`src/rtl/counter_preload_host.sv`:
```
// rtl/counter_preload_host.sv - host-side load / turnaround / drive / read-back preload sequencer
// Optional feature macro: COUNTER_PRELOAD_HOST_RETRY_EN (re-run a mismatching attempt up to MAX_RETRY times)
module counter_preload_host #(
   parameter int unsigned LOAD_HIGH    = 2,
   parameter int unsigned TURN_CYCLES  = 1,
   parameter int unsigned DRIVE_CYCLES = 4,
   parameter int unsigned CHECK_DELAY  = 3,
   parameter logic [7:0]  EXP_OFFSET   = 8'd4,
   parameter int unsigned MAX_RETRY    = 2
) (
   input  logic       clk,
   input  logic       rst_n,
   input  logic       req_valid,
   input  logic [7:0] req_data,
   output logic       req_ready,
   output logic       load_o,
   output logic [7:0] bus_out,
   output logic [7:0] bus_oe,
   input  logic [7:0] bus_in,
   output logic       busy,
   output logic       done,
   output logic       rsp_match,
   output logic [7:0] rsp_count,
   output logic [1:0] rsp_tries
);
   localparam int unsigned M1   = (LOAD_HIGH > TURN_CYCLES) ? LOAD_HIGH : TURN_CYCLES;
   localparam int unsigned M2   = (DRIVE_CYCLES > CHECK_DELAY + 1) ? DRIVE_CYCLES : CHECK_DELAY + 1;
   localparam int unsigned M3   = (M1 > M2) ? M1 : M2;
   localparam int unsigned MAXP = (M3 > 2) ? M3 : 2;
   localparam int          CW   = (MAXP <= 2) ? 1 : $clog2(MAXP);

`ifdef COUNTER_PRELOAD_HOST_RETRY_EN
   localparam bit RETRY = 1'b1;
`else
   localparam bit RETRY = 1'b0;
`endif

   typedef enum logic [2:0] {
      S_IDLE, S_ASSERT, S_TURN, S_DRIVE, S_CHECK, S_COOL
   } state_t;

   state_t        state, state_n;
   logic [CW-1:0] cnt, cnt_n, lim;
   logic [7:0]    data;
   logic [7:0]    target;
   logic [1:0]    tries, tries_n;
   logic          again, again_n;
   logic          last, hit, accept, sample;

   assign target = data + EXP_OFFSET;
   assign hit    = (bus_in == target);
   assign last   = (cnt == lim);

   // Terminal count per state; phases compare against N-1 so no wrap is needed.
   always_comb begin
      lim = '0;
      case (state)
         S_ASSERT: lim = CW'(LOAD_HIGH - 1);
         S_TURN:   lim = CW'(TURN_CYCLES - 1);
         S_DRIVE:  lim = CW'(DRIVE_CYCLES - 1);
         S_CHECK:  lim = CW'(CHECK_DELAY);
         S_COOL:   lim = CW'(1);
         default:  lim = '0;
      endcase
   end

   always_comb begin
      state_n = state;
      cnt_n   = last ? '0 : cnt + 1'b1;
      tries_n = tries;
      again_n = again;
      accept  = 1'b0;
      sample  = 1'b0;
      case (state)
         S_IDLE: begin
            if (req_valid) begin
               state_n = S_ASSERT;
               accept  = 1'b1;
               tries_n = 2'd0;
               again_n = 1'b0;
            end
         end
         S_ASSERT: if (last) state_n = S_TURN;
         S_TURN:   if (last) state_n = S_DRIVE;
         S_DRIVE:  if (last) state_n = S_CHECK;
         S_CHECK: begin
            if (last) begin
               state_n = S_COOL;
               if (RETRY && !hit && (tries < 2'(MAX_RETRY))) begin
                  again_n = 1'b1;
               end else begin
                  again_n = 1'b0;
                  sample  = 1'b1;
               end
            end
         end
         S_COOL: begin
            if (last) begin
               state_n = again ? S_ASSERT : S_IDLE;
               if (again) tries_n = tries + 2'd1;
            end
         end
         default: state_n = S_IDLE;
      endcase
   end

   // Outputs are registered from the next state so they line up with the state they describe.
   always_ff @(posedge clk or negedge rst_n) begin
      if (!rst_n) begin
         state     <= S_IDLE;
         cnt       <= '0;
         data      <= 8'h00;
         tries     <= 2'd0;
         again     <= 1'b0;
         req_ready <= 1'b1;
         load_o    <= 1'b0;
         bus_out   <= 8'h00;
         bus_oe    <= 8'h00;
         busy      <= 1'b0;
         done      <= 1'b0;
         rsp_match <= 1'b0;
         rsp_count <= 8'h00;
         rsp_tries <= 2'd0;
      end else begin
         state     <= state_n;
         cnt       <= cnt_n;
         tries     <= tries_n;
         again     <= again_n;
         if (accept) data <= req_data;
         req_ready <= (state_n == S_IDLE);
         load_o    <= (state_n == S_ASSERT);
         bus_oe    <= (state_n == S_DRIVE) ? 8'hFF : 8'h00;
         bus_out   <= (state_n == S_DRIVE) ? data : 8'h00;
         busy      <= (state_n != S_IDLE);
         done      <= sample;
         if (sample) begin
            rsp_count <= bus_in;
            rsp_match <= hit;
            rsp_tries <= RETRY ? tries : 2'd0;
         end
      end
   end
endmodule

```
`config.mk`:
```
export PLATFORM = ihp-sg13g2
export DESIGN_NAME = counter_preload_host
export DESIGN_NICKNAME = d
export VERILOG_FILES = /design/src/rtl/counter_preload_host.sv
export SDC_FILE = /design/constraint.sdc
export NUM_CORES = 1
export LEC_CHECK = 0
export BUFFER_PORTS_ARGS = -buffer_cell sg13g2_buf_2
export CORE_MARGIN = 20
export CORE_UTILIZATION = 40
export DETAILED_ROUTE_END_ITERATION = 6
export PLACE_DENSITY = 0.67
export SYNTH_ARGS = -nofsm -noshare
export SYNTH_HDL_FRONTEND = slang
export SYNTH_SLANG_ARGS = --single-unit
```
`constraint.sdc`:
```
create_clock -name clk -period 1.05 [get_ports clk]
set_input_delay 0.0525 -clock clk [delete_from_list [all_inputs] [get_ports clk]]
set_output_delay 0.0525 -clock clk [all_outputs]
set_load 0.01 [all_outputs]
```
==> impl_metrics.yaml, run 1 <==
global_routing:
  grt_pass1_vias: 1242
  antenna_found_initial: 0
  gr-total-overflow: 0
  grt_max_degree: 9
  grt_pass1_wl_um: 8420
  grt_usage_pct: 5.02
finish:
  final_common_cell: "buf_2"
  area_delta_synth_final_pct: 20.8
  n_antenna_cell: 0
  nets: 221
  mostFrequentLayoutCells: "buf_2 (48), dfrbpq_1 (34), buf_1 (14)"
  fillers: 372
  layout-drive-gt1-share_pct: 32.7
  postLayoutCellArea_mm2: 0.00349
power_and_ir_drop:
  p_sw_mw: 1.22
  p_comb_share_pct: 29.2
  power.density_mw_per_mm2: 1370
  total_power_mw: 4.78
  power_leakage_nw: 222
  peakVddDrop_mv: 7.26
  seq_power_share_pct: 57.5
  switching_share_pct: 25.4
  clockPowerShare_pct: 13.2
  p_int_mw: 3.57
floorplan:
  rows: 21
  core_area_mm2: 0.00671
  dieArea_mm2: 0.0156
  die_h_um: 125
  num_io_pins: 50
  start_util_pct: 43.1
  die_w_um: 125
  taps: 0
cts:
  cts_sinks: 35
  cts_made_buffers: 9
  htree_levels: 3
  cts_tree: "built"
  cts-root-buf: "buf_4"
  clk_pin_slew_ps: 40
  clockBufferDepth: 2
  hold_buffers: 0
  clk_latency_ps: 220
timing:
  rsz0062_at_grt: "no"
  worst_clock_skew_ps: 2.79
  post-route-min-period_ps: 963
  min_period_over_period_pct: 91.8
  drv_fanout: 0
  drv_slew: 0
  setup_viol_count_final: 0
  hold_violations: 0
  tns_ps: 0
  fmax_mhz: 1040
  tightest_slew_ps: 241
  slew_headroom_pct: 90.4
  hold-worst-slack_ps: 25.3
  fin_ws_ps: 86.5
synth:
  yosysUniqueCellTypes: 30
  yosys_warnings: 1
  ys_seq_area_share_pct: 59.4
  syn_inst: 139
  yosys_register_bits: 35
  synth_ff_type: "dfrbpq_1"
  synth_area_mm2: 0.00289
  postSynthAreaPerCell_um2: 20.8
drt:
  drt_first_pass_iters: 4
  dr_total_vias: 1159
  wirelength_um: 5520
  avgViaCountPerCell: 5.65
  drcViolationCount: 0
  antenna_left: 0
  drtIter0Drc: 113
  wire_per_inst_um: 26.9
flow_run:
  drv.max_cap_violation_count: 0
critical_path:
  crit_type: "register to register"
  crit_slowest_cell: "dfrbpq_1"
  cp_slowest_stage_delay_ps: 210
  worstPathArrival_ps: 1070
  worstSetupEndpointType: "register"
  worst_setup_path_start_kind: "register"
  cp.required_ps: 1160
  crit_fanout: 4
  crit_chain: "nand2b_2 > nor3_2 > nand3_1 > nor3_1 > a21o_1"
place:
  gp_congestion: 0.529
  post-place-ws_ps: 52.1
  io_buffers: 47
  placed_cell_area_mm2: 0.00329
  dp_hpwl_um: 4360
worst_hold_path:
  min_path_type: "input pin to register"
status:
  status: "complete, no violations"
-- final cells by class --
type | count | area [um^2] | share of cell area (%)
tie cells | 2 | 14.5 | 0.416
flip-flops and latches | 35 | 1720 | 49.2
multi-input cells | 85 | 998 | 28.6
clock buffers | 9 | 131 | 3.74
inverters | 5 | 27.2 | 0.780
repair buffers | 64 | 575 | 16.5
clock inverters | 5 | 27.2 | 0.780
-- logic make-up after synthesis --
kind of cell	count (synthesis)	synth area share, %
buffers and inverters	18	5.84
other	1	0.251
flip-flops	35	59.4
AO/OA/AOI/OAI	18	6.72
AND/OR/NAND/NOR	44	14.1
multiplexers	16	10.2
XOR/XNOR	7	3.52
-- per-stage QoR --
step                std cells  utilization (%)
floorplan                 140                -
global placement          189             49.1
detailed placement        189             49.1
CTS                       203             51.4
global route              205             52.0
finish                    205             52.0
-- critical path: cells and delay by family, from the launching register on --
| kind | cells | cell delay, ps |
|---|---|---|
| AOI/OAI and AO/OA | 1 | 120 |
| DFF | 1 | 210 |
| and+or+nand+nor | 4 | 530 |
-- flip-flops by register name, summed over array words and instances (netlist names) --
register,cells
cnt,2
req_ready,1
load_o,1
busy,1
done,1
data,8
rsp_count,8
bus_out,8
state,3
bus_oe,1
rsp_match,1
-- metal layers --
metal | wire length [um] | part of all wire (%) | track usage, %
Metal2 | 3100 | 56 | 12.9
Metal3 | 2320 | 42 | 7.71
Metal4 | 96 | 1.7 | 0.120
Metal5 | 0 | 0 | 0
-- power groups by stage --
| stage | Clock (mW) | Sequential, mW | Combinational [mW] |
|---|---|---|---|
| after floorplan | 0 | 2.74 | 0.896 |
| after global placement | 0 | 2.75 | 1.28 |
| after detailed placement | 0 | 2.78 | 1.31 |
| after CTS | 0.654 | 2.75 | 1.33 |
| after global routing | 0.716 | 2.80 | 1.53 |
| final | 0.633 | 2.75 | 1.40 |
-- worst paths after layout --
path,endpoint,slack (ps),startpoint,cells past startpoint
setup / recovery,rsp_match$_DFFE_PN0P_,90,state[1]$_DFF_PN0_,5
hold / removal,data[4]$_DFFE_PN0P_,30,req_data[4],2
setup reg to reg,rsp_match$_DFFE_PN0P_,90,state[1]$_DFF_PN0_,5
hold reg to reg,bus_out[1]$_DFF_PN0_,300,data[1]$_DFFE_PN0P_,1
max in group asynchronous,rsp_count[4]$_DFFE_PN0P_,670,rst_n,2
min in group asynchronous,state[0]$_DFF_PN0_,70,rst_n,1
-- what timing repair did --
| action | 4_1_cts | 5_1_grt |
|---|---|---|
| gates resized for setup | 0 | 2 |
| setup buffers | 0 | 2 |
| endpoints found under the setup margin | 0 | 9 |
| endpoints found under the hold margin | 0 | 0 |
-- cell usage after synthesis (3+ instances only) --
cell type,n,area share (%)
dfrbpq_1,35,59
mux2_1,13,8.2
and2_1,9,2.8
buf_1,9,2.3
nand2_1,6,1.5
nor2_1,6,1.5
o21ai_1,6,1.9
inv_1,5,0.94
nand2b_1,5,1.6
xnor2_1,5,2.5
a21o_1,4,1.8
nor3_1,4,1.3
a21oi_1,3,0.94
a22oi_1,3,1.1
mux2_2,3,2.1
nand3_1,3,0.94
Power figures use the tool's default switching activity.
==> inputs of run 2 (changes only) <==
ABC_AREA = 1   (was unset)
==> run 2 against run 1 <==
  * The run now ends with setup timing unresolved
  * Largest cell class unchanged
  * Highest routed layer unchanged
  * Flip-flop and latch count did not move
  * Register-to-register slack worse by 200 ps
  * Final cell count up 24%
  * Routed wire length is 0.11% lower
  * Utilization grew 6.0 points
==> impl_metrics.yaml, run 2 <==
status:
  status: "finished with violations"
  violations: "setup timing"
critical_path:
  cp_top_family: "buffers and inverters"
  crit_type: "register to register"
  cp.required_ps: 1160
  worstPathArrival_ps: 1280
  path_common_cell: "buf_1"
  crit_buf_inv: 4
  crit_fanout: 4
  crit_slowest_cell: "dfrbpq_2"
  cp_slowest_stage_delay_ps: 220
  worst_setup_path_start_kind: "register"
  worstSetupEndpointType: "register"
  crit_chain: "inv_4 > o21ai_1 > buf_1 > xnor2_1 > nor3_2 > buf_2 > buf_1 > mux2_1"
synth:
  postSynthAreaPerCell_um2: 18.2
  syn_inst: 157
  ys_seq_area_share_pct: 60.0
  yosysTopAreaCell: "dfrbpq_1"
  yosysUniqueCellTypes: 22
  synth_area_mm2: 0.00286
  synth_xor_area_share_pct: 6.10
  synth_comb_area_leader: "simple AND/OR/NAND/NOR gates"
  synth_ff_type: "dfrbpq_1"
  yosys_register_bits: 35
  synth_area_leaders: "dfrbpq_1 (60%), mux2_1 (6.3%), xnor2_1 (5.1%), nand2_1 (4.3%), nor2_1 (4.1%)"
  synth.most_common_cell: "dfrbpq_1"
  synth.area.mux_share_pct: 6.35
  yosys_warnings: 1
  synth_compound_area_share_pct: 4.19
  yosys.area.top_type_share_pct: 60.0
  synthSimpleGateAreaFrac_pct: 16.5
  synth_top_cells_by_count: "dfrbpq_1 (35), nand2_1 (17), nor2_1 (16)"
cts:
  cts_sinks: 35
  clockBufferDepth: 2
  cts_made_buffers: 9
  clk_latency_ps: 230
  cts-root-buf: "buf_4"
  cts_tree: "built"
  htree_levels: 3
  clk_pin_slew_ps: 40
floorplan:
  rows: 21
  die_h_um: 125
  die_w_um: 125
  taps: 0
  core_area_mm2: 0.00667
  start_util_pct: 42.9
  num_io_pins: 50
  dieArea_mm2: 0.0155
timing:
  hold_violations: 0
  rsz0062_at_grt: "yes"
  drv_fanout: 0
  fmax_mhz: 856
  fin_ws_ps: -118
  post-route-min-period_ps: 1170
  drv_slew: 0
  slew_headroom_pct: 91.4
  min_period_over_period_pct: 111
  tightest_slew_ps: 215
  tns_ps: -1240
  setup_viol_count_final: 21
  worst_clock_skew_ps: 6.84
  hold-worst-slack_ps: 20.8
finish:
  mostFrequentLayoutCells: "buf_2 (50), buf_1 (36), dfrbpq_1 (32)"
  final_common_cell: "buf_2"
  reg.largest.list: "bus_out (8), data (8), rsp_count (8)"
  fin_util_pct: 58.0
  postLayoutCellArea_mm2: 0.00387
  layout-drive-gt1-share_pct: 33.7
  n_antenna_cell: 0
  area_delta_synth_final_pct: 35.3
  nets: 271
drt:
  wirelength_um: 5520
  wire_per_inst_um: 21.6
  drtIter0Drc: 67
  drt_first_pass_iters: 4
  dr_total_vias: 1251
  avgViaCountPerCell: 4.91
  antenna_left: 0
  drcViolationCount: 0
global_routing:
  grt_pass1_vias: 1271
  grt_max_degree: 9
  gr-total-overflow: 0
  grt_usage_pct: 5.07
  grt_pass1_wl_um: 8390
  antenna_found_initial: 0
power_and_ir_drop:
  power.density_mw_per_mm2: 1420
  total_power_mw: 5.47
  peakVddDrop_mv: 10.7
  power_leakage_nw: 200
place:
  gp_congestion: 0.519
  placed_cell_area_mm2: 0.00344
  dp_hpwl_um: 4310
  io_buffers: 47
worst_hold_path:
  min_path_type: "input pin to register"
flow_run:
  drv.max_cap_violation_count: 0
## run 2: changes by cell type in the layout (fill, tap and decap cells not counted), moves of 5 or more
cell	change
buf_1	+22
xnor2_1	+5
inv_1	+9
nand3_1	+6
and2_1	-9
nand2_2	+10
dlygate4sd3_1	+7
nor2_1	+7
## run 2: worst reg2reg max path, delay by kind of cell (launching register included)
| family | cells | stage delay, ps |
|---|---|---|
| buffers and inverters | 4 | 350 |
| flip-flops | 1 | 220 |
| multiplexers | 1 | 160 |
| AND/OR/NAND/NOR | 1 | 130 |
| AO/OA/AOI/OAI | 1 | 120 |
| XOR/XNOR | 1 | 80 |
## run 2: logic make-up after synthesis
logic type / count (synthesis)
other cells: 1
simple gates: 57
xor+xnor: 12
compound gates: 13
buf+inv: 29
flops: 35
mux: 10
## run 2: power by group
group          total [mW]  internal (mW)  switching, mW
registers            2.74           2.55          0.192
clock network       0.636          0.328          0.309
logic                2.10           1.00           1.09
## run 2: layout make-up
type | instances | area, um^2
Tie cell | 2 | 14.5
Inverter | 17 | 102
Fill cell | 358 | 2800
Timing Repair Buffer | 95 | 867
Multi-Input combinational cell | 92 | 1010
Sequential cell | 35 | 1720
Clock buffer | 9 | 131
Clock inverter | 5 | 27.2
## run 2: routing by layer
layer   part of all wire, %  GRT usage (%)  wire (um)  up-vias
Metal3                   43           7.90       2370       14
Metal5                    0              0          0        -
Metal2                   56           13.0       3080      527
Metal4                  1.2              0         65        0
Metal1                    -              -          -      710
## run 2: worst paths after layout
path | start | to | slack, ps | depth (start not counted)
min in group asynchronous | rst_n | rsp_count[4]$_DFFE_PN0P_ | 70 | 1
setup reg to reg | state[0]$_DFF_PN0_ | rsp_count[7]$_DFFE_PN0P_ | -120 | 8
hold / removal | bus_in[2] | rsp_count[2]$_DFFE_PN0P_ | 20 | 3
hold reg to reg | cnt[0]$_DFF_PN0_ | cnt[0]$_DFF_PN0_ | 290 | 1
setup / recovery | state[0]$_DFF_PN0_ | rsp_count[7]$_DFFE_PN0P_ | -120 | 8
max in group asynchronous | rst_n | done$_DFF_PN0_ | 690 | 2
## run 2: timing repair
action                                  4_1_cts  5_1_grt
resized for setup                            13       10
endpoints found under the hold margin         0        7
setup buffers                                 5        8
endpoints found under the setup margin       23       29
pin swaps                                     9        2
hold buffers                                  0        7
## run 2: metrics by stage
step	std cells	setup WS (ps)
after detailed placement	224	-110
after CTS	243	-52.2
after global placement	224	-77.1
final	255	-118
after global routing	255	-210
after floorplan	158	-12.9
==> inputs of run 3 (changes only) <==
MAX_ROUTING_LAYER = Metal4   (was unset)
==> run 3 against run 2 <==
  * The run still ends with setup timing unresolved
  * Largest cell class unchanged
  * Total power down 0.21%
  * Sequential power about the same
  * Clock skew down 2.8 ps
  * Clock power about the same
  * Via count down 0.32%
  * Register-to-register slack about the same
  * Critical endpoint unchanged
  * Final area down 0.42%
==> impl_metrics.yaml, run 3 (same netlist as run 2, synthesis figures left out) <==
global_routing:
  gr-total-overflow: 0
  grt_pass1_vias: 1283
  grt_max_degree: 9
  grt_pass1_wl_um: 8380
  antenna_found_initial: 0
  grt_usage_pct: 7.06
cts:
  cts_tree: "built"
  clockBufferDepth: 2
  cts_sinks: 35
  cts-root-buf: "buf_4"
  htree_levels: 3
  clk_pin_slew_ps: 40
  clk_latency_ps: 220
  cts_made_buffers: 9
floorplan:
  rows: 21
  die_h_um: 125
  core_area_mm2: 0.00667
  die_w_um: 125
  start_util_pct: 42.9
  num_io_pins: 50
  dieArea_mm2: 0.0155
  taps: 0
critical_path:
  crit_type: "register to register"
  r2r_end: "rsp_count[7]$_DFFE_PN0P_"
  worst_setup_path_start_kind: "register"
  worstSetupEndpointType: "register"
  r2r_slack_ps: -110
  crit_fanout: 4
  cp.required_ps: 1160
  r2r_cells: 8
  worstPathArrival_ps: 1270
  timing.rr.start: "state[0]$_DFF_PN0_"
worst_hold_path:
  holdPathStages: 3
  min_path_type: "input pin to register"
  worstHoldStart: "bus_in[2]"
  hold_end: "rsp_count[2]$_DFFE_PN0P_"
place:
  dp_cells: 224
  gp_congestion: 0.644
  dp_hpwl_um: 4310
  io_buffers: 47
timing:
  drv_fanout: 0
  post-route-min-period_ps: 1160
  setup_viol_count_final: 21
  worst_clock_skew_ps: 4.07
  min_period_over_period_pct: 111
  fin_ws_ps: -115
  tightest_slew_ps: 216
  hold_violations: 0
  fmax_mhz: 859
  slew_headroom_pct: 91.4
  drv_slew: 0
  rsz0062_at_grt: "yes"
finish:
  n_antenna_cell: 0
  mostFrequentLayoutCells: "buf_2 (50), buf_1 (36), dfrbpq_1 (32)"
  fillers: 362
  area_delta_synth_final_pct: 34.7
  seq_area_mm2: 0.00172
  fin_util_pct: 57.7
  multi_input_area_mm2: 0.00101
  instances_no_fill: 254
  reg.largest.list: "bus_out (8), data (8), rsp_count (8)"
  nets: 270
  final_common_cell: "buf_2"
  layout-drive-gt1-share_pct: 33.9
power_and_ir_drop:
  peakVddDrop_mv: 10.7
  power.density_mw_per_mm2: 1420
  power_leakage_nw: 200
  total_power_mw: 5.46
drt:
  wirelength_um: 5480
  drt_first_pass_iters: 4
  dr_wl_metal3_um: 2340
  antenna_left: 0
  wl_metal2_um: 3070
  drtIter0Drc: 61
  wl_metal4_um: 71
  drcViolationCount: 0
  dr_total_vias: 1247
  wire_per_inst_um: 21.6
  avgViaCountPerCell: 4.91
flow_run:
  drv.max_cap_violation_count: 0
status:
  violations: "setup timing"
  status: "finished with violations"
## run 3: cell count changes in the layout (fill, tap and decap cells not counted)
cell / change
dlygate4sd3_1: -1
## run 3: per-layer routing
metal   part of all wire [%]  track usage (%)
Metal4                   1.3                0
Metal5                     0                -
Metal3                    43             7.69
Metal2                    56             13.3
## run 3: area by class of cell
type                       count  area share, %
multi-input combinational     92           26.1
inverter                      17           2.64
timing repair buffer          94           22.1
clock inverter                 5          0.707
clock buffer                   9           3.39
tie                            2          0.377
sequential                    35           44.7
## run 3: worst max-delay path by stage
| stage | to | slack (ps) | startpoint |
|---|---|---|---|
| finish | rsp_count[7]$_DFFE_PN0P_ | -110 | state[0]$_DFF_PN0_ |
| global route | rsp_count[7]$_DFFE_PN0P_ | -200 | state[0]$_DFF_PN0_ |
| CTS | bus_out[5]$_DFF_PN0_ | -50 | state[0]$_DFF_PN0_ |
| detailed placement | busy$_DFF_PN0_ | -110 | state[1]$_DFF_PN0_ |
| global placement | req_ready$_DFF_PN1_ | -80 | state[1]$_DFF_PN0_ |
| floorplan | busy$_DFF_PN0_ | -10 | state[0]$_DFF_PN0_ |
## run 3: power breakdown
part           internal, mW  switching, mW  total (mW)
combinational          1.00           1.09        2.09
clock                 0.327          0.306       0.633
sequential             2.55          0.191        2.74
## run 3: what timing repair did
action                                 4_1_cts  5_1_grt
endpoints found under the hold margin        0        6
setup buffers                                5        8
setup endpoints to repair                   23       29
pin swaps                                    9        2
hold buffers                                 0        6
gates resized for setup                     13       10
## run 3: worst max-delay path, stage by stage (launching register included)
cell	delay (ps)
dfrbpq_2	220
inv_4	30
o21ai_1	110
buf_1	100
xnor2_1	80
nor3_2	130
buf_2	130
buf_1	80
mux2_1	160
## run 3: per-stage QoR
step | cell area (um^2) | setup WS, ps | setup TNS (ps) | hold slack [ps]
3_5_place_dp | 3440 | -110 | -1530 | 233
3_3_place_gp | 3440 | -77.1 | -853 | 233
2_1_floorplan | 2870 | -12.9 | -34.8 | 150
5_1_grt | 3850 | -203 | -3670 | 4.95
6_report | 3850 | -115 | -1090 | 21.4
4_1_cts | 3690 | -52.2 | -556 | 0.809
